Note: the PDK is modified. The flow below ran on ASAP7 with modified .lib files, in which the cells' delays, pin capacitances and power were randomly rescaled. The results are therefore not those of the original ASAP7. The other PDK files (.lef, .gds, wire RC) are unchanged.

### config.mk
export PLATFORM = asap7
export DESIGN_NAME = jtag_tap_sequencer
export DESIGN_NICKNAME = d
export VERILOG_FILES = /design/src/rtl/jtag_seq_pkg.sv /design/src/rtl/jtag_tck_gen.sv /design/src/rtl/jtag_tap_sequencer.sv
export SDC_FILE = /design/constraint.sdc
export NUM_CORES = 1
export LEC_CHECK = 0
export BC_NLDM_LIB_FILES = /design/modified/asap7sc7p5t_AO_RVT_FF_nldm_211120.lib /design/modified/asap7sc7p5t_INVBUF_RVT_FF_nldm_220122.lib /design/modified/asap7sc7p5t_OA_RVT_FF_nldm_211120.lib /design/modified/asap7sc7p5t_SIMPLE_RVT_FF_nldm_211120.lib /design/modified/asap7sc7p5t_SEQ_RVT_FF_nldm_220123.lib
export BUFFER_PORTS_ARGS = -buffer_cell BUFx2_ASAP7_75t_R
export CAP_MARGIN = 0
export CORE_ASPECT_RATIO = 1.25
export CORE_UTILIZATION = 61
export CORNER = BC
export CTS_BUF_LIST = BUFx4_ASAP7_75t_R
export DETAILED_ROUTE_END_ITERATION = 7
export PLACE_DENSITY = 0.87
export SETUP_SLACK_MARGIN = 10.0
export SKIP_LAST_GASP = 1
export SYNTH_ARGS = -nofsm -noshare
export SYNTH_HDL_FRONTEND = slang
export SYNTH_SLANG_ARGS = --single-unit
### constraint.sdc
# times in ps, capacitances in fF
create_clock -name clk -period 320 [get_ports clk]
set_input_delay 16 -clock clk [delete_from_list [all_inputs] [get_ports clk]]
set_output_delay 16 -clock clk [all_outputs]
set_load 2 [all_outputs]
### src/rtl/jtag_seq_pkg.sv
// jtag_seq_pkg: shared op/state encodings, default sizes and TAP TMS prefixes (LSB = first period)
package jtag_seq_pkg;
  typedef enum logic [1:0] {OP_RESET = 2'd0, OP_IR_SCAN = 2'd1, OP_DR_SCAN = 2'd2, OP_RSVD = 2'd3} op_t;
  typedef enum logic [2:0] {IDLE, RST_SEQ, PREFIX, SHIFT, EXIT_UPD, RSP} state_t;
  localparam int IR_WIDTH_DEF = 5;
  localparam int DR_MAX_DEF = 14;
  localparam int RST_HIGH = 5;
  localparam logic [3:0] IR_PREFIX = 4'b0011;
  localparam logic [3:0] DR_PREFIX = 4'b0001;
  localparam int IR_PRE_LEN = 4;
  localparam int DR_PRE_LEN = 3;
endpackage

### src/rtl/jtag_tck_gen.sv
// jtag_tck_gen: two-clk TCK period (low then high) while run; rise/fall strobe the edge where TCK goes 0->1 / 1->0
module jtag_tck_gen (
  input  logic clk,
  input  logic nRST,
  input  logic run,
  output logic tck,
  output logic rise,
  output logic fall
);
  assign rise = run & ~tck;
  assign fall = run & tck;
  always_ff @(posedge clk)
    tck <= nRST & run & ~tck;
endmodule

### src/rtl/jtag_tap_sequencer.sv
// jtag_tap_sequencer: cmd/rsp driven JTAG RESET/IR/DR sequencer; ports clk,nRST, cmd_*, rsp_*, TCK/TMS/TDI/TRST out, TDO in
module jtag_tap_sequencer
  import jtag_seq_pkg::*;
#(
  parameter int NUM_IN = 9,
  parameter int NUM_OUT = 5,
  parameter int IR_WIDTH = IR_WIDTH_DEF
) (
  input  logic                       clk,
  input  logic                       nRST,
  input  logic                       cmd_valid,
  output logic                       cmd_ready,
  input  logic [1:0]                 cmd_op,
  input  logic [3:0]                 cmd_len,
  input  logic [NUM_IN+NUM_OUT-1:0]  cmd_data,
  output logic                       rsp_valid,
  input  logic                       rsp_ready,
  output logic [NUM_IN+NUM_OUT-1:0]  rsp_data,
  output logic                       rsp_err,
  output logic                       TCK,
  output logic                       TMS,
  output logic                       TDI,
  output logic                       TRST,
  input  logic                       TDO
);
  localparam int DR_MAX = NUM_IN + NUM_OUT;
  localparam int CW = $clog2(DR_MAX + IR_WIDTH + 6);
  typedef logic [DR_MAX-1:0] dr_t;
  state_t state;
  op_t op;
  logic run, rise, fall, tap_known, is_ir, reject;
  logic [CW-1:0] cnt, nxt, len_q, pre_last;
  logic [3:0] pre_q;
  dr_t data_q, cap;
  assign op = op_t'(cmd_op);
  assign cmd_ready = (state == IDLE) & ~rsp_valid;
  assign run = state inside {RST_SEQ, PREFIX, SHIFT, EXIT_UPD};
  assign nxt = cnt + CW'(1);
  assign pre_last = is_ir ? CW'(IR_PRE_LEN - 1) : CW'(DR_PRE_LEN - 1);
  assign reject = (op == OP_RSVD) || (op != OP_RESET && !tap_known) ||
                  (op == OP_DR_SCAN && (cmd_len == 4'd0 || 32'(cmd_len) > DR_MAX));
  jtag_tck_gen u_tck (.clk(clk), .nRST(nRST), .run(run), .tck(TCK), .rise(rise), .fall(fall));
  always_ff @(posedge clk) begin
    if (!nRST) begin
      state <= IDLE;
      TMS <= 1'b1;
      TDI <= 1'b0;
      TRST <= 1'b0;
      rsp_valid <= 1'b0;
      rsp_err <= 1'b0;
      rsp_data <= '0;
      tap_known <= 1'b0;
      is_ir <= 1'b0;
      cnt <= '0;
      len_q <= '0;
      pre_q <= '0;
      data_q <= '0;
      cap <= '0;
    end else begin
      case (state)
        IDLE: if (cmd_valid && cmd_ready) begin
          cnt <= '0;
          cap <= '0;
          data_q <= cmd_data;
          is_ir <= op == OP_IR_SCAN;
          pre_q <= op == OP_IR_SCAN ? IR_PREFIX : DR_PREFIX;
          len_q <= op == OP_IR_SCAN ? CW'(IR_WIDTH) : CW'(cmd_len);
          if (reject) begin
            rsp_valid <= 1'b1;
            rsp_err <= 1'b1;
            rsp_data <= '0;
            state <= RSP;
          end else begin
            // every sequence (reset and both prefixes) opens with TMS = 1
            TMS <= 1'b1;
            TRST <= op == OP_RESET;
            state <= op == OP_RESET ? RST_SEQ : PREFIX;
          end
        end
        RST_SEQ: if (fall) begin
          if (cnt == CW'(RST_HIGH)) begin
            TRST <= 1'b0;
            tap_known <= 1'b1;
            rsp_valid <= 1'b1;
            rsp_err <= 1'b0;
            rsp_data <= '0;
            state <= RSP;
          end else begin
            cnt <= nxt;
            TMS <= nxt < CW'(RST_HIGH);
          end
        end
        PREFIX: if (fall) begin
          if (cnt == pre_last) begin
            cnt <= '0;
            TDI <= data_q[0];
            data_q <= data_q >> 1;
            TMS <= len_q == CW'(1);
            state <= SHIFT;
          end else begin
            cnt <= nxt;
            TMS <= pre_q[1];
            pre_q <= pre_q >> 1;
          end
        end
        SHIFT: begin
          if (rise)
            cap <= cap | (dr_t'(TDO) << cnt);
          if (fall) begin
            if (nxt == len_q) begin
              cnt <= '0;
              TMS <= 1'b1;
              TDI <= 1'b0;
              state <= EXIT_UPD;
            end else begin
              cnt <= nxt;
              TDI <= data_q[0];
              data_q <= data_q >> 1;
              TMS <= nxt + CW'(1) == len_q;
            end
          end
        end
        EXIT_UPD: if (fall) begin
          if (cnt == CW'(1)) begin
            rsp_valid <= 1'b1;
            rsp_err <= 1'b0;
            rsp_data <= cap;
            state <= RSP;
          end else begin
            cnt <= nxt;
            TMS <= 1'b0;
          end
        end
        RSP: if (rsp_ready) begin
          rsp_valid <= 1'b0;
          state <= IDLE;
        end
        default: state <= IDLE;
      endcase
    end
  end
endmodule

### asap7_excerpts/config.mk
# Some lines of asap7/config.mk
# A value set with ?= is a default, which the design's own settings replace.
export DONT_USE_CELLS          = *x1p*_ASAP7* *xp*_ASAP7*
export DONT_USE_CELLS          += SDF* ICG*
export MIN_ROUTING_LAYER       ?= M2
export MIN_CLK_ROUTING_LAYER   ?= M4
export MAX_ROUTING_LAYER       ?= M7
### asap7_excerpts/tech.lef
# Some lines of asap7/lef/asap7_tech_1x_201209.lef
LAYER M2
  TYPE ROUTING ;
  DIRECTION HORIZONTAL ;
  WIDTH 0.018 ;
  PITCH 0.045 0.036 ;
END M2
LAYER M3
  TYPE ROUTING ;
  DIRECTION VERTICAL ;
  PITCH 0.036 ;
  WIDTH 0.018 ;
END M3
LAYER M4
  TYPE ROUTING ;
  DIRECTION HORIZONTAL ;
  PITCH 0.048 ;
  WIDTH 0.024 ;
END M4
LAYER M5
  TYPE ROUTING ;
  DIRECTION VERTICAL ;
  PITCH 0.048 ;
  WIDTH 0.024 ;
END M5
LAYER M6
  TYPE ROUTING ;
  DIRECTION HORIZONTAL ;
  PITCH 0.064 ;
  WIDTH 0.032 ;
END M6
LAYER M7
  TYPE ROUTING ;
  DIRECTION VERTICAL ;
  PITCH 0.064 ;
  WIDTH 0.032 ;
  TYPE ROUTING ;
  DIRECTION VERTICAL ;
END M7
# Some lines of asap7/lef/asap7sc7p5t_28_R_1x_220121a.lef
SITE asap7sc7p5t
  CLASS CORE ;
  SIZE 0.054 BY 0.270 ;
END asap7sc7p5t
### asap7_excerpts/setRC.tcl
# Some lines of asap7/setRC.tcl
# kohm/um and fF/um, for estimates until the routed wires are extracted.
set_layer_rc -layer M2 -resistance 4.62311E-02 -capacitance 1.84542E-01
set_layer_rc -layer M3 -resistance 3.63251E-02 -capacitance 1.53955E-01
set_layer_rc -layer M4 -resistance 2.03083E-02 -capacitance 1.89434E-01
set_layer_rc -layer M5 -resistance 1.93005E-02 -capacitance 1.71593E-01
set_layer_rc -layer M6 -resistance 1.18619E-02 -capacitance 1.76146E-01
set_layer_rc -layer M7 -resistance 1.25311E-02 -capacitance 1.47030E-01
set_wire_rc -signal -resistance 3.23151E-02 -capacitance 1.73323E-01
set_wire_rc -clock -resistance 5.13971E-02 -capacitance 1.44549E-01
### asap7_excerpts/modified/cells.lib
/* modified .lib: these are not the original PDK's values */
/* An excerpt, not the whole library; the values are the modified ones that the flow read. It holds,
   for a selection of cell families, the type with the most instances after synthesis of the first
   run. It also covers part of the worst setup path after layout of the first run. Some of that
   path's arcs have their delay table, with only the index points near the path's slews and loads.
   Of an arc's conditions, only those that set its delay on the path are kept. The other tables are
   samples, cut to their first index points. Units and nominal conditions, the same in each file,
   are given once. Other cells, attributes and tables are omitted. */
/* /design/modified/asap7sc7p5t_AO_RVT_FF_nldm_211120.lib (modified) */
library (asap7sc7p5t_AO_RVT_FF_nldm_211120) {
  delay_model : table_lookup;
  capacitive_load_unit (1,ff);
  leakage_power_unit : "1pW";
  time_unit : "1ps";
  voltage_unit : "1V";
  input_threshold_pct_fall : 50;
  input_threshold_pct_rise : 50;
  nom_voltage : 0.77;
  output_threshold_pct_fall : 50;
  output_threshold_pct_rise : 50;
  slew_lower_threshold_pct_fall : 10;
  slew_lower_threshold_pct_rise : 10;
  slew_upper_threshold_pct_fall : 90;
  slew_upper_threshold_pct_rise : 90;
  lu_table_template (delay_template_7x7_x1) {
    variable_1 : input_net_transition;
    variable_2 : total_output_net_capacitance;
  }
  power_lut_template (power_template_7x7_x1) {
    variable_1 : input_transition_time;
    variable_2 : total_output_net_capacitance;
  }
  cell (AO21x1_ASAP7_75t_R) {
    area : 0.08748;
    leakage_power () {
      value : 78.7345;
    }
    pin (Y) {
      direction : output;
      function : "(A1 * A2) + (B)";
      internal_power () {
        related_pin : "B";
        when : "(!A1 * !A2)";
        rise_power (power_template_7x7_x1) {
          index_1 ("5, 10, 20");
          index_2 ("0.72, 1.44, 2.88");
          values ( \
            "0.169406, 0.177375, 0.184287", \
            "0.161272, 0.167829, 0.174983", \
            "0.156509, 0.162453, 0.170008" \
          );
        }
      }
    }
    pin (A1) {
      direction : input;
      capacitance : 0.688209;
    }
    pin (A2) {
      direction : input;
      capacitance : 0.703932;
    }
    pin (B) {
      direction : input;
      capacitance : 0.704254;
    }
  }
  cell (AO21x2_ASAP7_75t_R) {
    area : 0.10206;
    pin (Y) {
      direction : output;
      function : "(A1 * A2) + (B)";
      timing () {
        related_pin : "A2";
        timing_sense : positive_unate;
        timing_type : combinational;
        cell_fall (delay_template_7x7_x1) {
          index_1 ("10, 20");
          index_2 ("2.88, 5.76, 11.52");
          values ( \
            "30.5954, 36.7355, 47.4815", \
            "35.0846, 41.1903, 51.8831" \
          );
        }
      }
    }
    pin (A1) {
      direction : input;
      capacitance : 0.687795;
    }
    pin (A2) {
      direction : input;
      capacitance : 0.705469;
    }
    pin (B) {
      direction : input;
      capacitance : 0.70575;
    }
  }
}
/* /design/modified/asap7sc7p5t_INVBUF_RVT_FF_nldm_220122.lib (modified) */
library (asap7sc7p5t_INVBUF_RVT_FF_nldm_211120) {
  lu_table_template (delay_template_7x7_x1) {
    variable_1 : input_net_transition;
    variable_2 : total_output_net_capacitance;
  }
  cell (BUFx2_ASAP7_75t_R) {
    area : 0.0729;
    leakage_power () {
      value : 93.0671;
    }
    pin (Y) {
      direction : output;
      function : "A";
    }
    pin (A) {
      direction : input;
      capacitance : 0.669369;
    }
  }
  cell (BUFx3_ASAP7_75t_R) {
    area : 0.08748;
    pin (Y) {
      direction : output;
      function : "A";
      timing () {
        related_pin : "A";
        timing_sense : positive_unate;
        timing_type : combinational;
        cell_fall (delay_template_7x7_x1) {
          index_1 ("20, 40");
          index_2 ("2.88, 5.76, 11.52, 23.04");
          values ( \
            "19.775, 22.6797, 27.829, 37.5474", \
            "24.817, 27.8506, 33.1012, 42.8657" \
          );
        }
      }
    }
    pin (A) {
      direction : input;
      capacitance : 0.804475;
    }
  }
  cell (INVx1_ASAP7_75t_R) {
    area : 0.04374;
    leakage_power () {
      value : 29.6807;
    }
    pin (Y) {
      direction : output;
      function : "!A";
      timing () {
        related_pin : "A";
        timing_sense : negative_unate;
        timing_type : combinational;
        cell_rise (delay_template_7x7_x1) {
          index_1 ("5, 10, 20");
          index_2 ("0.72, 1.44");
          values ( \
            "4.42733, 6.11076", \
            "5.68724, 7.54427", \
            "7.47025, 9.93696" \
          );
        }
      }
    }
    pin (A) {
      direction : input;
      capacitance : 0.629019;
    }
  }
}
/* /design/modified/asap7sc7p5t_OA_RVT_FF_nldm_211120.lib (modified) */
library (asap7sc7p5t_OA_RVT_FF_nldm_211120) {
  lu_table_template (delay_template_7x7_x1) {
    variable_1 : input_net_transition;
    variable_2 : total_output_net_capacitance;
  }
  cell (OA211x2_ASAP7_75t_R) {
    area : 0.11664;
    leakage_power () {
      value : 80.2051;
    }
    pin (Y) {
      direction : output;
      function : "(A1 * B * C) + (A2 * B * C)";
      timing () {
        related_pin : "A1";
        timing_sense : positive_unate;
        timing_type : combinational;
        cell_rise (delay_template_7x7_x1) {
          index_1 ("5, 10, 20");
          index_2 ("1.44, 2.88, 5.76");
          values ( \
            "18.0039, 20.6865, 25.1171", \
            "19.3242, 21.9178, 26.3697", \
            "21.8663, 24.5228, 28.958" \
          );
        }
      }
    }
    pin (A1) {
      direction : input;
      capacitance : 0.698104;
    }
    pin (A2) {
      direction : input;
      capacitance : 0.735841;
    }
    pin (B) {
      direction : input;
      capacitance : 0.563752;
    }
    pin (C) {
      direction : input;
      capacitance : 0.576967;
    }
  }
}
/* /design/modified/asap7sc7p5t_SIMPLE_RVT_FF_nldm_211120.lib (modified) */
library (asap7sc7p5t_SIMPLE_RVT_FF_nldm_250407) {
  lu_table_template (delay_template_7x7) {
    variable_1 : input_net_transition;
    variable_2 : total_output_net_capacitance;
  }
  power_lut_template (power_template_7x7) {
    variable_1 : input_transition_time;
    variable_2 : total_output_net_capacitance;
  }
  cell (AND3x1_ASAP7_75t_R) {
    area : 0.08748;
    cell_leakage_power : 38.6894;
    leakage_power () {
      value : 38.6894;
    }
    pin (Y) {
      direction : output;
      function : "(A * B * C)";
      internal_power () {
        related_pin : "C";
        rise_power (power_template_7x7) {
          index_1 ("5, 10");
          index_2 ("0.72, 1.44");
          values ( \
            "0.499732, 0.513303", \
            "0.484997, 0.498422" \
          );
        }
      }
    }
    pin (A) {
      direction : input;
      capacitance : 0.640256;
    }
    pin (B) {
      direction : input;
      capacitance : 0.600198;
    }
    pin (C) {
      direction : input;
      capacitance : 0.632509;
    }
  }
  cell (AND4x1_ASAP7_75t_R) {
    area : 0.10206;
    pin (Y) {
      direction : output;
      function : "(A * B * C * D)";
      timing () {
        related_pin : "A";
        timing_sense : positive_unate;
        timing_type : combinational;
        cell_rise (delay_template_7x7) {
          index_1 ("10, 20, 40");
          index_2 ("0.72, 1.44");
          values ( \
            "31.9032, 36.4599", \
            "35.9973, 40.5333", \
            "41.9762, 46.5978" \
          );
        }
      }
    }
    pin (A) {
      direction : input;
      capacitance : 0.644438;
    }
    pin (B) {
      direction : input;
      capacitance : 0.601582;
    }
    pin (C) {
      direction : input;
      capacitance : 0.599869;
    }
    pin (D) {
      direction : input;
      capacitance : 0.617455;
    }
  }
  cell (NAND2x1_ASAP7_75t_R) {
    area : 0.08748;
    cell_leakage_power : 48.195;
    leakage_power () {
      value : 48.195;
    }
    pin (Y) {
      direction : output;
      function : "(!A) + (!B)";
    }
    pin (A) {
      direction : input;
      capacitance : 1.45662;
    }
    pin (B) {
      direction : input;
      capacitance : 1.45874;
    }
  }
  cell (NAND3x1_ASAP7_75t_R) {
    area : 0.16038;
    pin (Y) {
      direction : output;
      function : "(!A) + (!B) + (!C)";
      timing () {
        related_pin : "C";
        timing_sense : negative_unate;
        timing_type : combinational;
        cell_rise (delay_template_7x7) {
          index_1 ("5, 10, 20");
          index_2 ("0.72, 1.44, 2.88");
          values ( \
            "13.8213, 16.4214, 21.4668", \
            "15.8777, 18.4893, 23.5637", \
            "20.1706, 22.8375, 27.925" \
          );
        }
      }
    }
    pin (A) {
      direction : input;
      capacitance : 1.91792;
    }
    pin (B) {
      direction : input;
      capacitance : 1.86565;
    }
    pin (C) {
      direction : input;
      capacitance : 1.8001;
    }
  }
  cell (NOR2x1_ASAP7_75t_R) {
    area : 0.08748;
    cell_leakage_power : 30.7348;
    leakage_power () {
      value : 30.7348;
    }
    pin (Y) {
      direction : output;
      function : "(!A * !B)";
      timing () {
        related_pin : "A";
        timing_sense : negative_unate;
        timing_type : combinational;
        cell_rise (delay_template_7x7) {
          index_1 ("5, 10");
          index_2 ("0.72, 1.44, 2.88");
          values ( \
            "10.7085, 13.6899, 19.5212", \
            "12.632, 15.7086, 21.569" \
          );
        }
      }
    }
    pin (A) {
      direction : input;
      capacitance : 1.29643;
    }
    pin (B) {
      direction : input;
      capacitance : 1.31399;
    }
  }
  cell (OR3x1_ASAP7_75t_R) {
    area : 0.08748;
    cell_leakage_power : 59.7015;
    leakage_power () {
      value : 59.7015;
    }
    pin (Y) {
      direction : output;
      function : "(A) + (B) + (C)";
      timing () {
        related_pin : "A";
        timing_sense : positive_unate;
        timing_type : combinational;
        cell_rise (delay_template_7x7) {
          index_1 ("5, 10");
          index_2 ("0.72, 1.44, 2.88");
          values ( \
            "8.78727, 10.6182, 14.0499", \
            "10.0251, 11.8584, 15.2967" \
          );
        }
      }
    }
    pin (A) {
      direction : input;
      capacitance : 0.68638;
    }
    pin (B) {
      direction : input;
      capacitance : 0.643846;
    }
    pin (C) {
      direction : input;
      capacitance : 0.678581;
    }
  }
  cell (XNOR2x2_ASAP7_75t_R) {
    area : 0.16038;
    cell_leakage_power : 160.54;
    leakage_power () {
      value : 160.54;
    }
    pin (Y) {
      direction : output;
      function : "(A * B) + (!A * !B)";
      timing () {
        related_pin : "B";
        timing_sense : negative_unate;
        timing_type : combinational;
        when : "!A";
        cell_fall (delay_template_7x7) {
          index_1 ("5, 10, 20");
          index_2 ("1.44, 2.88");
          values ( \
            "36.1032, 39.9174", \
            "37.8673, 41.6741", \
            "40.6755, 44.4841" \
          );
        }
      }
    }
    pin (A) {
      direction : input;
      capacitance : 0.995661;
    }
    pin (B) {
      direction : input;
      capacitance : 0.933193;
    }
  }
}
/* /design/modified/asap7sc7p5t_SEQ_RVT_FF_nldm_220123.lib (modified) */
library (asap7sc7p5t_SEQ_RVT_FF_nldm_220123) {
  lu_table_template (delay_template_7x7) {
    variable_1 : input_net_transition;
    variable_2 : total_output_net_capacitance;
  }
  power_lut_template (passive_power_template_7x1) {
    variable_1 : input_transition_time;
  }
  cell (DFFHQNx1_ASAP7_75t_R) {
    area : 0.2916;
    leakage_power () {
      value : 79.8699;
    }
    pin (QN) {
      direction : output;
      function : "IQN";
    }
    pin (CLK) {
      direction : input;
      capacitance : 0.662953;
      internal_power () {
        when : "(!D * !QN)";
        fall_power (passive_power_template_7x1) {
          index_1 ("5, 10, 20");
          values ( \
            "1.00002, 0.991943, 0.984759" \
          );
        }
      }
    }
    pin (D) {
      direction : input;
      capacitance : 0.789114;
    }
    ff (IQN,IQNN) {
      clocked_on : "CLK";
      next_state : "!D";
    }
  }
  cell (DFFHQNx2_ASAP7_75t_R) {
    area : 0.30618;
    pin (QN) {
      direction : output;
      function : "IQN";
      timing () {
        related_pin : "CLK";
        timing_sense : non_unate;
        timing_type : rising_edge;
        cell_fall (delay_template_7x7) {
          index_1 ("10, 20, 40");
          index_2 ("5.76, 11.52");
          values ( \
            "53.1024, 63.0887", \
            "55.8899, 65.8768", \
            "59.9167, 69.902" \
          );
        }
      }
    }
    pin (CLK) {
      direction : input;
      capacitance : 0.662888;
    }
    pin (D) {
      direction : input;
      capacitance : 0.789372;
    }
    ff (IQN,IQNN) {
      clocked_on : "CLK";
      next_state : "!D";
    }
  }
}
The following results are with the modified .lib, not the original.
=== Word level (Yosys, flattened, before mapping) ===
Index checks and enable logic that the tools add are counted.
Widths: inputs -> output; s select.

* $add $sub $neg: 2
* $lt $le $gt $ge: 2
* Shift-type cells: 1
* Bitwise gates (word level): 8
* Reduce and logical (&&, ||, !) cells: 32
* Eq/ne operators: 31
* Mux-type cells: 78

{| class="wikitable"
|+ Operator list
! cell !! number
|-
| $mux 14 || 13
|-
| $pmux 14 s3 || 2
|-
| $mux 5 || 9
|-
| $mux 3 || 11
|-
| $mux 1 || 28
|-
| $pmux 14 s2 || 1
|-
| $pmux 5 s5 || 1
|-
| $ne 2x2->1 const B || 12
|-
| $pmux 3 s6 || 1
|-
| $mux 4 || 4
|-
| $reduce_and 8->1 || 2
|-
| $or 14x14->14 || 1
|-
| $shl 1x5->14 || 1
|-
| $add 5x1->5 const B || 2
|-
| $eq 5x1->1 const B || 2
|-
| $eq 5x5->1 || 2
|-
| $ne 2x1->1 const B || 5
|-
| $reduce_and 10->1 || 1
|-
| $reduce_bool 2->1 || 5
|-
| $reduce_and 9->1 || 1
|-
| $pmux 4 s2 || 1
|-
| $reduce_and 4->1 || 2
|-
| $reduce_bool 4->1 || 2
|-
| $reduce_and 7->1 || 1
|-
| 28 further kinds || 44
|}

* Output and inout bits: 21
* Register bits after elaboration: 67
* Logic and storage cells: 169
* Bits of input ports: 25

=== Longest topological paths before layout ===
Gate-level depths: netlist of the first run.

* Word-level depth: 7
* Mapped depth: 9
* Depth with buffers taken out: 6

=== Modules after synthesis ===
Synthesis of the first run repeated with hierarchy kept, for this count alone.

* Cell total of the unflattened synthesis: 439
* Area total of the unflattened synthesis: 53.086 um2

{| class="wikitable"
|+ Modules (own cells, without submodules)
! module !! cells an instance !! area an instance (um2) !! times used
|-
| jtag_tap_sequencer || 434 || 52.284 || 1
|-
| jtag_tck_gen || 5 || 0.802 || 1
|}

=== Least setup slack after synthesis of the first run ===
OpenSTA, ideal clock, no wires.

* Path kind: register to register
* Start point: register cnt[1]
* End point: register data_q[0]
* Path slack: 17.3 ps
* Arrival: 287.2 ps
* Required time: 304.5 ps
* Period minus slack after synthesis: 302.7 ps
* Setup time: 15.5 ps
* Path buffers: 2
* Stages on the path, launching flop included: 9
* Cells stage by stage: DFFHQNx1 BUFx4f OR4x1 XNOR2x1 AOI21x1 AO21x2 BUFx3 AO211x2 OA211x2

* Longest elaborated chain between the ends: 4

{| class="wikitable"
|+ RTL lines
! what !! RTL line !! text
|-
| from (decl) || jtag_tap_sequencer.sv:32 || <nowiki>logic [CW-1:0] cnt, nxt, len_q, pre_last;</nowiki>
|-
| from (signal assigned) || jtag_tap_sequencer.sv:89 || <nowiki>cnt <= nxt;</nowiki>
|-
| from (signal assigned) || jtag_tap_sequencer.sv:101 || <nowiki>cnt <= nxt;</nowiki>
|-
| from (signal assigned) || jtag_tap_sequencer.sv:116 || <nowiki>cnt <= nxt;</nowiki>
|-
| $add 5x1->5 || jtag_tap_sequencer.sv:38 || <nowiki>assign nxt = cnt + CW'(1);</nowiki>
|-
| $eq 5x5->1 || jtag_tap_sequencer.sv:110 || <nowiki>if (nxt == len_q) begin</nowiki>
|-
| $ne 2x2->1 (no line) || -- ||
|-
| $reduce_and 6->1 (no line) (*) || -- ||
|-
| to (signal assigned) || jtag_tap_sequencer.sv:64 || <nowiki>data_q <= cmd_data;</nowiki>
|-
| to (signal assigned) || jtag_tap_sequencer.sv:97 || <nowiki>data_q <= data_q >> 1;</nowiki>
|-
| to (signal assigned) || jtag_tap_sequencer.sv:118 || <nowiki>data_q <= data_q >> 1;</nowiki>
|-
| to (decl) || jtag_tap_sequencer.sv:34 || <nowiki>dr_t data_q, cap;</nowiki>
|}

Every way passes the cells marked *; elsewhere a longest branch is shown, timed or not.
A chain may end at the register's enable or synchronous reset.

=== Worst setup path in the final report of the first run ===
* Start point: register cnt[2]
* End point: register cnt[1]

* Longest elaborated chain between the ends: 5

{| class="wikitable"
|+ RTL lines
! what !! RTL line !! text
|-
| $add 5x1->5 || jtag_tap_sequencer.sv:38 ||
|-
| $eq 5x5->1 || jtag_tap_sequencer.sv:110 ||
|-
| $mux 5 || jtag_tap_sequencer.sv:110 ||
|-
| $mux 5 || jtag_tap_sequencer.sv:109 || <nowiki>if (fall) begin</nowiki>
|-
| $pmux 5 s5 || jtag_tap_sequencer.sv:60 || <nowiki>case (state)</nowiki>
|}

Parallel ways exist; a longest one is shown, timed or not. The select of a mux whose other input is x is not followed.

=== The excerpt's cells in the synthesized netlist of the first run ===
{| class="wikitable"
|+ Instances and area
! cell !! number !! total area (um2)
|-
| DFFHQNx1 || 63 || 18.371
|-
| INVx1 || 62 || 2.712
|-
| AO21x1 || 44 || 3.849
|-
| AND3x1 || 36 || 3.149
|-
| OA211x2 || 24 || 2.799
|-
| NAND2x1 || 22 || 1.925
|-
| OR3x1 || 20 || 1.750
|-
| BUFx2 || 19 || 1.385
|-
| NOR2x1 || 11 || 0.962
|-
| AND4x1 || 8 || 0.816
|-
| XNOR2x2 || 7 || 1.123
|-
| NAND3x1 || 6 || 0.962
|-
| BUFx3 || 5 || 0.437
|-
| AO21x2 || 3 || 0.306
|-
| types not in the excerpt (27) || 132 || 17.773
|-
| all cells || 462 || 58.320
|}

=== Worst setup path after layout of the first run, arc by arc ===
Extracted parasitics: loads include the wires, and delays are computed at the effective capacitance, not at the whole load.

* Path kind: register to register
* Clock arrival at the launching flip-flop: 51.9 ps

{| class="wikitable"
|+ Arc by arc
! cell !! arc !! transitions !! input wire delay (ps) !! input slew (ps) !! fanout !! output load (fF) !! cell delay (ps) !! arrival at the output (ps)
|-
| DFFHQNx2 || CLK->QN || rise->fall || 0.0 || 20.4 || 6 || 6.33 || 56.6 || 108.4
|-
| XOR2x2 || B->Y || fall->rise || 1.2 || 31.8 || 1 || 1.13 || 44.7 || 154.3
|-
| XNOR2x2 || B->Y || rise->fall || 0.1 || 12.2 || 1 || 0.82 || 36.8 || 191.3
|-
| AND2x2 || A->Y || fall->fall || 0.1 || 10.4 || 3 || 3.17 || 30.3 || 221.7
|-
| AO21x2 || A2->Y || fall->fall || 0.2 || 18.4 || 4 || 4.61 || 37.7 || 259.6
|-
| BUFx3 || A->Y || fall->fall || 0.1 || 25.4 || 6 || 7.97 || 25.6 || 285.3
|-
| NAND3x1 || C->Y || fall->rise || 1.1 || 19.2 || 1 || 0.80 || 20.1 || 306.5
|-
| AND4x1 || A->Y || rise->rise || 0.1 || 21.3 || 1 || 0.89 || 37.4 || 344.0
|}

* Arrival: 344.1 ps
* Required time: 360.4 ps
* Path slack: 16.3 ps

The following results are with the modified .lib, not the original.
==> reports/results.md, run 1 <==
| Quantity | This run | Unit |
| --- | --- | --- |
| Status | complete, no violations | - |
| Worst-Skew Late Latency | 52 | ps |
| Leftover overflow at the end of global routing | 0 | - |
| Type of the worst setup path | reg -> reg | - |
| Async set or reset register ratio after synthesis | 0 | % |
| Number of global-route vias before repair | 4141 | - |
| Die Span Y | 12.9 | um |
| Reg clk slew, reported paths | 20 | ps |
| Wire length of the first global-routing pass | 1850 | um |
| Setup TNS Final | 0 | ps |
| Mapped Nets | 487 | - |
| Total die area | 139 | um^2 |
| Total core area | 93.9 | um^2 |
| Post-Synthesis Cell Area | 58.3 | um^2 |
| Crit-path max FO | 6 | - |
| Port bufs | 45 | - |
| Sum of net half-perimeters after detailed placement | 860 | um |
| Post-synthesis sequential area ratio | 31.5 | % |
| Number of standard-cell rows in the floorplan | 40 | - |
| Worst path slowest cell | DFFHQNx2_ASAP7_75t_R | - |
| Number of inserted diodes | 0 | - |
| Critical path data required time | 360 | ps |
| Post-synthesis register bit count | 63 | - |
| Number of max-slew violations in the final report | 0 | - |
| H-tree depth | 3 | - |
| Clk_skew | 3.61 | ps |
| Layout cell share with drive strength beyond 1 | 40.4 | % |
| IO Count | 46 | - |
| # DRC | 0 | - |
| Nature of the critical path endpoint | flop | - |
| Count of antenna-violating nets left after detailed routing | 0 | - |
| Layout overhead on the synthesized area | 12.3 | % |
| Synthesis Warnings | 1 | - |
| Headroom to the max-slew limit | 66.7 | % |
| Hold Path Cell Cnt | 3 | - |
| Hold_sp | cmd_len[0] | - |
| Initial DRC Count | 101 | - |
| CTS tree | done | - |
| Total CTS buffers | 9 | - |
| Clk root buf | BUFx4_ASAP7_75t_R | - |
| Count of nets after finishing | 542 | - |
| Number of buffer and inverter instances along the worst setup path | 1 | - |
| CTS sink cnt | 63 | - |
| Power per cell area | 23900 | mW/mm^2 |
| Synth top area cells | DFFHQNx1_ASAP7_75t_R, AO21x1_ASAP7_75t_R, AO211x2_ASAP7_75t_R | - |
| Worst R2R Path Depth | 7 | - |
| Maximum achievable frequency | 3290 | MHz |
| Count of filler cells inserted in the layout | 508 | - |
| Endpoints failing setup | 0 | - |
| Endpoint of the lowest-slack register-to-register path | cnt[1] | - |
| Placer congestion estimate | 0.583 | - |
| WL final | 1130 | um |
| Average size of a mapped cell | 0.126 | um^2 |
| Class of the tightest hold or removal check | in -> reg | - |
| Via count normalized by instance count | 7.04 | - |
| Measured slew at the worst slew-check pin | 107 | ps |
| Non-filler instance count after layout | 602 | - |
| Largest voltage drop on the vdd net | 8.86 | mV |
| Max Root-Sink Buffers | 2 | - |
| Effective utilization at floorplan | 62.1 | % |
| Top-area cell type share of the netlist area | 31.5 | % |
| Cell type with the highest aggregate area in the netlist | DFFHQNx1_ASAP7_75t_R | - |
| Top FF cell, synth | DFFHQNx1_ASAP7_75t_R | - |
| Placed insts | 581 | - |
| Overall die width | 10.7 | um |
| DR pass1 iterations | 6 | - |
| Time the worst path needs with I/O delays and setup | 304 | ps |
| Register-to-register setup slack | 16 | ps |
| Max stage delay on crit path | 57 | ps |
| Vias | 4240 | - |
| Static power due to leakage | 32.8 | nW |
| Most frequently used cell type in the post-synthesis netlist | DFFHQNx1_ASAP7_75t_R | - |
| Hold violation total from the final report | 0 | - |
| Crit path cell chain | XOR2x2, XNOR2x2, AND2x2, AO21x2, BUFx3, NAND3x1, AND4x1 | - |
| Startpoint Class | flop | - |
| Number of instances in the synthesized netlist | 462 | - |
| Data arrival time at the worst-slack endpoint | 344 | ps |
| GRT Resource Usage Total | 10.4 | % |
| RSZ-0062 raised after global routing | yes | - |
| Reported max-cap violation count | 0 | - |
| Maximum number of pins on one net before global-route repair | 36 | - |
| WHS Endpoint | len_q[0] | - |
| Launching point of the worst reg2reg path | cnt[2] | - |
| Post-synth top cells | DFFHQNx1_ASAP7_75t_R, INVx1_ASAP7_75t_R, AO21x1_ASAP7_75t_R | - |
| Final Cycle Share | 94.9 | % |
| Mean routed wirelength per cell | 1.88 | um |
| Number of library cell types mapped by synthesis | 41 | - |
| Largest delay contributor family on the critical path | simple AND/OR/NAND/NOR gates | - |
==> layout make-up <==
class	count	area [um^2]	share of cell area, %
inverter	63	2.77	4.23
tap	80	2.33	3.56
sequential	63	18.4	28.1
clock inverter	5	0.365	0.557
clock buffer	11	1.12	1.71
timing repair buffer	76	6.20	9.46
multi-input combinational	304	34.3	52.3
==> worst max path at each step <==
stage                     end  depth (start not counted)  slack, ps  startpoint
global placement       cnt[1]                          7         13      cnt[2]
global route         state[0]                          7         10      cnt[2]
detailed placement     cnt[1]                          7          7      cnt[0]
floorplan           data_q[0]                          8         17      cnt[1]
CTS                    cnt[1]                          7         12      cnt[2]
finish                 cnt[1]                          7         16      cnt[2]
==> metrics by stage <==
stage / utilization (%) / worst slack, ps / total power, mW / hold slack, ps / area, um^2
floorplan: - / 17.3 / 1.23 / 33.9 / 58.3
global placement: 67.7 / 13.4 / 1.30 / 45.9 / 63.5
detailed placement: 67.7 / 7.47 / 1.31 / 45.8 / 63.5
CTS: 69.5 / 12.1 / 1.56 / 1.34 / 65.3
global route: 69.7 / 9.91 / 1.60 / 0.0474 / 65.5
finish: 69.7 / 16.3 / 1.57 / 2.21 / 65.5
==> report_power, final <==
group / internal (mW) / total, mW / switching [mW]
combinational: 0.346 / 0.712 / 0.366
sequential: 0.547 / 0.588 / 0.0405
clock: 0.137 / 0.267 / 0.130
==> cells in the final DEF, fill, tap and decap left out, types with 21 or more instances in the layout <==
cell type	synthesis	final
INVx1_ASAP7_75t_R	62	62
BUFx3_ASAP7_75t_R	5	25
OA211x2_ASAP7_75t_R	24	24
NAND2x1_ASAP7_75t_R	22	22
DFFHQNx1_ASAP7_75t_R	63	60
AO21x1_ASAP7_75t_R	44	44
BUFx2_ASAP7_75t_R	19	47
OA21x2_ASAP7_75t_R	22	22
AND2x2_ASAP7_75t_R	21	21
AND3x1_ASAP7_75t_R	36	36
==> sequential cells by signal, indices dropped and copies added, names as in the netlist <==
signal	cells
cap	14
data_q	14
rsp_data	14
cnt	5
len_q	4
state	3
TDI	1
TMS	1
TRST	1
is_ir	1
pre_q	1
rsp_err	1
rsp_valid	1
tap_known	1
u_tck.tck	1
==> what timing repair did <==
item	4_1_cts	5_1_grt
endpoints found under the hold margin	2	0
pin swaps	1	1
gates cloned	0	0
hold buffers	2	0
endpoints found under the setup margin	6	15
setup buffers	1	2
resized for setup	1	2
==> worst reg2reg max path: cells and delay by family, from the launching register on <==
kind,cells,stage delay [ps]
AND/OR/NAND/NOR,3,89
XOR/XNOR,2,83
flip-flops,1,57
AO/OA/AOI/OAI,1,38
buffers and inverters,1,26
==> kinds of logic after synthesis <==
logic type | after synthesis | synth area share [%]
AOI/OAI and AO/OA | 145 | 30.9
and+or+nand+nor | 148 | 24.8
xor gates and xnor gates | 11 | 3.05
DFF | 63 | 31.5
buffers and inverters | 95 | 9.73
==> per-layer routing <==
layer / GRT usage, % / routed length [um] / vias to the layer above / part of all wire [%]
M1: - / - / 1711 / -
M2: 20.0 / 363 / 2200 / 32
M3: 23.5 / 608 / 280 / 54
M4: 3.34 / 117 / 49 / 10
M5: 3.47 / 39 / 0 / 3.5
M6: 0 / 0 / 0 / 0
M7: 0 / 0 / - / 0
Note: power is estimated with default switching activity, not from simulation.
==> inputs of run 2 (changes only) <==
- ABC_AREA: default -> 1
- CORE_UTILIZATION: 61 -> 49
- PLACE_DENSITY: 0.87 -> 0.73
The following results are with the modified .lib, not the original.
==> reports/results.md, run 2 <==
| Quantity | This run | Unit |
| --- | --- | --- |
| Status | complete, no violations | - |
| Count of antenna-violating nets left after detailed routing | 0 | - |
| Worst path slowest cell | DFFHQNx2_ASAP7_75t_R | - |
| Combinational share of power | 63.7 | % |
| Wire length of the first global-routing pass | 1860 | um |
| Power per cell area | 39400 | mW/mm^2 |
| Nature of the critical path endpoint | flop | - |
| Total die area | 179 | um^2 |
| Power spent charging and discharging nets | 1.28 | mW |
| Synthesis Warnings | 1 | - |
| Number of instances in the synthesized netlist | 594 | - |
| Top-area cell type share of the netlist area | 28.9 | % |
| Reg clk slew, reported paths | 21 | ps |
| Total CTS buffers | 9 | - |
| Synthesized-area fraction occupied by ao, oa, aoi and oai cells | 25.9 | % |
| Leftover overflow at the end of global routing | 0 | - |
| Top FF cell, synth | DFFHQNx1_ASAP7_75t_R | - |
| Placement-stage worst setup slack | 1.55 | ps |
| Post-Synthesis Cell Area | 63.5 | um^2 |
| Maximum number of pins on one net before global-route repair | 24 | - |
| Post-synthesis sequential area ratio | 28.9 | % |
| Dominant combinational cell family by area after synthesis | compound AO/OA/AOI/OAI gates | - |
| Mapped Nets | 619 | - |
| CTS tree | done | - |
| Cell count along the critical path | 11 | - |
| Hold Path Cell Cnt | 5 | - |
| Number of inserted diodes | 0 | - |
| Post-synthesis register bit count | 63 | - |
| Startpoint Class | flop | - |
| Layout overhead on the synthesized area | 12.2 | % |
| Reported max-cap violation count | 0 | - |
| Switching power as a share of total power | 45.6 | % |
| Number of global-route vias before repair | 4290 | - |
| Static power due to leakage | 33.8 | nW |
| Initial DRC Count | 82 | - |
| Layout cell share with drive strength beyond 1 | 29.0 | % |
| Wl on M2 | 421 | um |
| Number of library cell types mapped by synthesis | 32 | - |
| Leading cell type in the layout, fill and taps excluded | INVx1_ASAP7_75t_R | - |
| Number of standard-cell rows in the floorplan | 46 | - |
| Die Span Y | 14.7 | um |
| Synth top area cells | DFFHQNx1_ASAP7_75t_R, OAI21x1_ASAP7_75t_R, INVx1_ASAP7_75t_R | - |
| Area share of and/or/nand/nor cells after synthesis | 25.6 | % |
| Critical path data required time | 359 | ps |
| Clock network fraction of design power | 9.6 | % |
| Setup TNS Final | 0 | ps |
| Clk root buf | BUFx4_ASAP7_75t_R | - |
| Worst Slack Setup Final | 22.3 | ps |
| Sequential share of power | 26.6 | % |
| Cell type with the highest aggregate area in the netlist | DFFHQNx1_ASAP7_75t_R | - |
| Measured slew at the worst slew-check pin | 132 | ps |
| Maximum achievable frequency | 3360 | MHz |
| # DRC | 0 | - |
| Class of the tightest hold or removal check | in -> reg | - |
| Port bufs | 45 | - |
| Mean routed wirelength per cell | 1.46 | um |
| Power Internal | 1.53 | mW |
| Type of the worst setup path | reg -> reg | - |
| Final Cycle Share | 93.0 | % |
| Crit-path max FO | 13 | - |
| Number of max-slew violations in the final report | 0 | - |
| Headroom to the max-slew limit | 58.8 | % |
| Final core area utilization | 56.5 | % |
| Placer congestion estimate | 0.544 | - |
| M4 wire len | 85 | um |
| Vias | 4475 | - |
| Data arrival time at the worst-slack endpoint | 336 | ps |
| Clk_skew | 3.52 | ps |
| Hold violation total from the final report | 0 | - |
| Adder-cell share of the synthesized area | 0.207 | % |
| Async set or reset register ratio after synthesis | 0 | % |
| RSZ-0062 raised after global routing | no | - |
| Time the worst path needs with I/O delays and setup | 298 | ps |
| Max stage delay on crit path | 63 | ps |
| Overall power consumption | 2.81 | mW |
| Via count normalized by instance count | 5.97 | - |
| Sum of net half-perimeters after detailed placement | 898 | um |
| Crit path cell chain | OR2x2, OR2x2, XOR2x2, INVx1, OAI21x1, OAI21x1, INVx2, OAI21x1, BUFx10, NOR2x1, NOR2x1 | - |
| Overall die width | 12.2 | um |
| Post-synth top cells | INVx1_ASAP7_75t_R, OAI21x1_ASAP7_75t_R, DFFHQNx1_ASAP7_75t_R | - |
| Effective utilization at floorplan | 50.4 | % |
| Most used cells in the layout excluding fill and tap cells | INVx1_ASAP7_75t_R, OAI21x1_ASAP7_75t_R, DFFHQNx1_ASAP7_75t_R | - |
| H-tree depth | 3 | - |
| Worst R2R Path Depth | 11 | - |
| Most frequent cell on the critical path | OAI21x1_ASAP7_75t_R | - |
| CTS sink cnt | 63 | - |
| Largest registers | cap: 14 flops, data_q: 14 flops, rsp_data: 14 flops | - |
| M3 routed WL | 551 | um |
| GRT Resource Usage Total | 7.93 | % |
| Total core area | 126 | um^2 |
| Most frequently used cell type in the post-synthesis netlist | INVx1_ASAP7_75t_R | - |
| WL final | 1090 | um |
| Largest delay contributor family on the critical path | simple AND/OR/NAND/NOR gates | - |
| Endpoints failing setup | 0 | - |
| Worst-Skew Late Latency | 52 | ps |
| Number of buffer and inverter instances along the worst setup path | 3 | - |
| Post-synthesis xor/xnor area fraction | 1.54 | % |
| Average size of a mapped cell | 0.107 | um^2 |
| Largest voltage drop on the vdd net | 14.3 | mV |
| Count of nets after finishing | 678 | - |
| Max Root-Sink Buffers | 2 | - |
| IO Count | 46 | - |
| DR pass1 iterations | 3 | - |
run 2: changes by cell type after synthesis, moves of 16 or more:
| cell | before | now |
|---|---|---|
| INVx1_ASAP7_75t_R | 62 | 171 |
| OAI21x1_ASAP7_75t_R | 6 | 96 |
| AND3x1_ASAP7_75t_R | 36 | 0 |
| NAND2x1_ASAP7_75t_R | 22 | 53 |
| OR2x2_ASAP7_75t_R | 5 | 28 |
| OA211x2_ASAP7_75t_R | 24 | 2 |
| AND2x2_ASAP7_75t_R | 21 | 0 |
| OR4x1_ASAP7_75t_R | 6 | 27 |
| NOR2x2_ASAP7_75t_R | 1 | 21 |
| AOI21x1_ASAP7_75t_R | 18 | 0 |
| AO211x2_ASAP7_75t_R | 16 | 0 |
run 2: worst min-delay path, stage by stage:
cell	delay [ps]
BUFx2_ASAP7_75t_R	12
NAND2x1_ASAP7_75t_R	10
INVx1_ASAP7_75t_R	7
OAI21x1_ASAP7_75t_R	9
NOR2x1_ASAP7_75t_R	14
run 2: logic make-up (layout without fill, tap and decap cells):
group | after synthesis | count (layout)
compound gates | 150 | 150
fa+ha+maj | 1 | 1
flops | 63 | 63
simple gates | 162 | 162
xor+xnor | 6 | 6
buf+inv | 212 | 276
run 2: power groups by stage:
stage	combinational [mW]	clock, mW	sequential (mW)
after floorplan	1.68	0	0.733
after global placement	1.76	0	0.760
after detailed placement	1.78	0	0.762
after CTS	1.79	0.274	0.745
after global routing	1.87	0.282	0.755
final	1.79	0.271	0.748
run 2: stage by stage:
step                area (um^2)  cells  hold WS [ps]
floorplan                  63.5    594          36.5
global route               71.3    750          1.40
global placement           68.8    728          50.7
finish                     71.3    750          2.83
CTS                        71.0    748          1.40
detailed placement         68.8    728          51.3
run 2: final timing paths:
check | start | slack [ps] | endpoint
hold / removal | cmd_data[13] | 3 | data_q[13]
setup / recovery | cnt[2] | 22 | data_q[3]
hold reg to reg | TMS | 51 | TMS
setup reg to reg | cnt[2] | 22 | data_q[3]
run 2: area by class of cell:
class,instances,area (um^2)
fill,720,54.8
clock inverter,6,0.744
multi-input combinational,319,33.9
sequential,63,18.5
timing repair buffer,73,5.93
inverter,187,8.54
clock buffer,10,1.02
tap,92,2.68
run 2: repair_timing:
item | 4_1_cts | 5_1_grt
pin swaps | 0 | 1
setup buffers | 0 | 2
hold endpoints to repair | 4 | 0
resized for setup | 3 | 6
setup endpoints to repair | 12 | 20
cloned | 0 | 0
hold buffers | 4 | 0
run 2: layer usage:
metal | vias up | track usage (%) | part of all wire (%)
M7 | - | 0 | 0
M6 | 0 | 0 | 0
M5 | 0 | 2.63 | 3.1
M4 | 31 | 2.31 | 7.8
M3 | 175 | 16.6 | 50
M2 | 2350 | 16.9 | 39
M1 | 1919 | - | -
==> inputs of run 3 (changes only) <==
- CAP_MARGIN: 0 -> 20
- CTS_BUF_LIST: BUFx4_ASAP7_75t_R -> BUFx8_ASAP7_75t_R
- PLACE_DENSITY: 0.73 -> 0.72
- SYNTH_HIERARCHICAL: default -> 1
- SYNTH_MINIMUM_KEEP_SIZE: default -> 0
The following results are with the modified .lib, not the original.
==> reports/results.md, run 3 <==
| Quantity | This run | Unit |
| --- | --- | --- |
| IO Count | 46 | - |
| Cell type with the highest aggregate area in the netlist | DFFHQNx1_ASAP7_75t_R | - |
| Post-synthesis sequential area ratio | 27.1 | % |
| Static power due to leakage | 40.5 | nW |
| CTS sink cnt | 63 | - |
| Total core area | 136 | um^2 |
| Setup TNS Final | 0 | ps |
| Most used cells in the layout excluding fill and tap cells | INVx1_ASAP7_75t_R, OAI21x1_ASAP7_75t_R, DFFHQNx1_ASAP7_75t_R | - |
| Post-synth top cells | INVx1_ASAP7_75t_R, OAI21x1_ASAP7_75t_R, DFFHQNx1_ASAP7_75t_R | - |
| Wl on M2 | 463 | um |
| Status | complete, no violations | - |
| Die Span Y | 15.2 | um |
| CTS tree | done | - |
| Total die area | 190 | um^2 |
| Overall die width | 12.5 | um |
| Synthesis Warnings | 33 | - |
| Number of global-route vias before repair | 4909 | - |
| Largest voltage drop on the vdd net | 18.0 | mV |
| Power per cell area | 33100 | mW/mm^2 |
| Placer congestion estimate | 0.591 | - |
| Reg clk slew, reported paths | 14 | ps |
| Effective utilization at floorplan | 49.9 | % |
| Leading cell type in the layout, fill and taps excluded | INVx1_ASAP7_75t_R | - |
| DR pass1 iterations | 4 | - |
| Combinational share of power | 62.1 | % |
| Number of inserted diodes | 0 | - |
| Type of the worst setup path | reg -> reg | - |
| Startpoint Class | flop | - |
| Hold_sp | cmd_op[1] | - |
| Layout cell share with drive strength beyond 1 | 27.6 | % |
| RSZ-0062 raised after global routing | yes | - |
| Critical path data required time | 352 | ps |
| Number of max-slew violations in the final report | 0 | - |
| Maximum number of pins on one net before global-route repair | 39 | - |
| Reported max-cap violation count | 0 | - |
| Number of library cell types mapped by synthesis | 32 | - |
| Maximum achievable frequency | 3170 | MHz |
| Synth top area cells | DFFHQNx1_ASAP7_75t_R, OAI21x1_ASAP7_75t_R, INVx1_ASAP7_75t_R | - |
| Highest-utilization routing layer at the global route stage | M3 | - |
| Initial DRC Count | 78 | - |
| Launching point of the worst reg2reg path | state[1] | - |
| Number of instances in the synthesized netlist | 652 | - |
| Final Cycle Share | 98.6 | % |
| Largest registers | cap: 14 flops, data_q: 14 flops, rsp_data: 14 flops | - |
| Endpoint of the lowest-slack register-to-register path | data_q[1] | - |
| Time the worst path needs with I/O delays and setup | 315 | ps |
| Startpoint of the most critical setup path | state[1] | - |
| Mean routed wirelength per cell | 1.56 | um |
| Headroom to the max-slew limit | 57.0 | % |
| Smallest hold slack | 6.94 | ps |
| Post-synthesis register bit count | 63 | - |
| Post-Synthesis Cell Area | 67.8 | um^2 |
| Leftover overflow at the end of global routing | 0 | - |
| Power spent charging and discharging nets | 1.12 | mW |
| Clk root buf | BUFx8_ASAP7_75t_R | - |
| Layout overhead on the synthesized area | 15.9 | % |
| Vias | 5057 | - |
| Class of the tightest hold or removal check | in -> reg | - |
| Via count normalized by instance count | 6.11 | - |
| Top-area cell type share of the netlist area | 27.1 | % |
| Async set or reset register ratio after synthesis | 0 | % |
| Worst-Skew Late Latency | 46 | ps |
| M4 usage in global routing | 1.92 | % |
| Crit-path max FO | 5 | - |
| H-tree depth | 3 | - |
| Count of antenna-violating nets left after detailed routing | 0 | - |
| M3 routed WL | 679 | um |
| Switching power as a share of total power | 43.0 | % |
| Wire length of the first global-routing pass | 2130 | um |
| Measured slew at the worst slew-check pin | 137 | ps |
| Worst Setup EP | data_q[1] | - |
| Clk_skew | 2.78 | ps |
| M4 wire len | 90 | um |
| Clock network fraction of design power | 13.9 | % |
| Number of standard-cell rows in the floorplan | 48 | - |
| Sum of net half-perimeters after detailed placement | 1000 | um |
| Hold violation total from the final report | 0 | - |
| GRT Resource Usage Total | 8.69 | % |
| WL final | 1290 | um |
| Nature of the critical path endpoint | flop | - |
| Endpoints failing setup | 0 | - |
| Total CTS buffers | 9 | - |
| Port bufs | 45 | - |
| Max Root-Sink Buffers | 2 | - |
| Count of nets after finishing | 751 | - |
| Average size of a mapped cell | 0.104 | um^2 |
| M2 Resource Use GR | 17.7 | % |
| Data arrival time at the worst-slack endpoint | 348 | ps |
| Global routing usage on M3 | 19.2 | % |
| # DRC | 0 | - |
| Power Internal | 1.48 | mW |
| Top FF cell, synth | DFFHQNx1_ASAP7_75t_R | - |
| Register-to-register setup slack | 5 | ps |
| Sequential share of power | 24.0 | % |
| Mapped Nets | 677 | - |
| Most frequently used cell type in the post-synthesis netlist | INVx1_ASAP7_75t_R | - |
| Worst R2R Path Depth | 17 | - |
## run 3: changes by cell type after synthesis, sizes merged, moves of 4 or more
cell	previous run	this run
NAND2	59	66
OR4	27	36
BUF	25	32
OR3	8	23
INV	187	218
OAI22	0	4
OR2	28	11
## run 3: what timing repair did
item	4_1_cts	5_1_grt
pin swaps	7	11
cloned	1	1
setup buffers	3	3
setup endpoints to repair	37	39
resized for setup	9	5
hold buffers	0	0
## run 3: area by class of cell
cell class	instances	area, um^2
well taps	96	2.80
fillers	741	57.2
flip-flops and latches	63	18.4
inverters	218	10.0
multi-input cells	340	36.8
clock buffers	9	1.57
clock inverters	7	0.583
repair buffers	94	8.41
## run 3: metrics by stage
| step | instances | util (%) | area, um^2 | setup WS (ps) | power [mW] |
|---|---|---|---|---|---|
| 6_report | 827 | 57.9 | 78.6 | 4.56 | 2.60 |
| 4_1_cts | 823 | 57.5 | 78.0 | 7.08 | 2.57 |
| 2_1_floorplan | 652 | - | 68.4 | -46.1 | 1.97 |
| 5_1_grt | 827 | 57.9 | 78.6 | -2.90 | 2.67 |
| 3_5_place_dp | 803 | 55.3 | 75.1 | -5.13 | 2.14 |
| 3_3_place_gp | 803 | 55.3 | 75.1 | 0.409 | 2.13 |
## run 3: kinds of logic after synthesis
| family | synth area share [%] |
|---|---|
| AOI/OAI and AO/OA | 25.4 |
| xor gates and xnor gates | 1.72 |
| buffers and inverters | 19.5 |
| DFF | 27.1 |
| and+or+nand+nor | 26.3 |
## run 3: power groups by stage
stage               combinational (mW)  clock [mW]  sequential [mW]
floorplan                         1.36           0            0.615
finish                            1.61       0.363            0.623
CTS                               1.58       0.363            0.624
global placement                  1.49           0            0.637
detailed placement                1.50           0            0.637
global route                      1.67       0.374            0.628
## run 3: how the worst min path moves through the flow
stage | depth (start not counted) | slack [ps] | endpoint
after floorplan | 3 | 22 | u_tck/tck
after global placement | 3 | 45 | cap[8]
after detailed placement | 3 | 45 | cap[0]
after CTS | 5 | 6 | pre_q[1]
after global routing | 5 | 7 | pre_q[1]
final | 5 | 7 | pre_q[1]
## run 3: worst max-delay path, stage by stage (launching register included)
cell	delay [ps]
DFFHQNx2_ASAP7_75t_R	55
NAND2x1_ASAP7_75t_R	19
INVx1_ASAP7_75t_R	12
NAND2x2_ASAP7_75t_R	19
NAND2x2_ASAP7_75t_R	13
INVx3_ASAP7_75t_R	8
NAND2x2_ASAP7_75t_R	9
INVx2_ASAP7_75t_R	9
NOR2x2_ASAP7_75t_R	15
INVx3_ASAP7_75t_R	15
NAND2x2_ASAP7_75t_R	11
BUFx3_ASAP7_75t_R	17
NAND3x1_ASAP7_75t_R	10
INVx1_ASAP7_75t_R	10
OAI21x1_ASAP7_75t_R	11
BUFx4f_ASAP7_75t_R	26
NOR2x1_ASAP7_75t_R	22
NOR2x1_ASAP7_75t_R	17
## run 3: layer usage
layer | part of all wire (%) | vias up
M3 | 53 | 217
M2 | 36 | 2661
M4 | 7.0 | 47
M6 | 0 | 0
M1 | - | 2130
M7 | 0 | -
M5 | 4.1 | 2
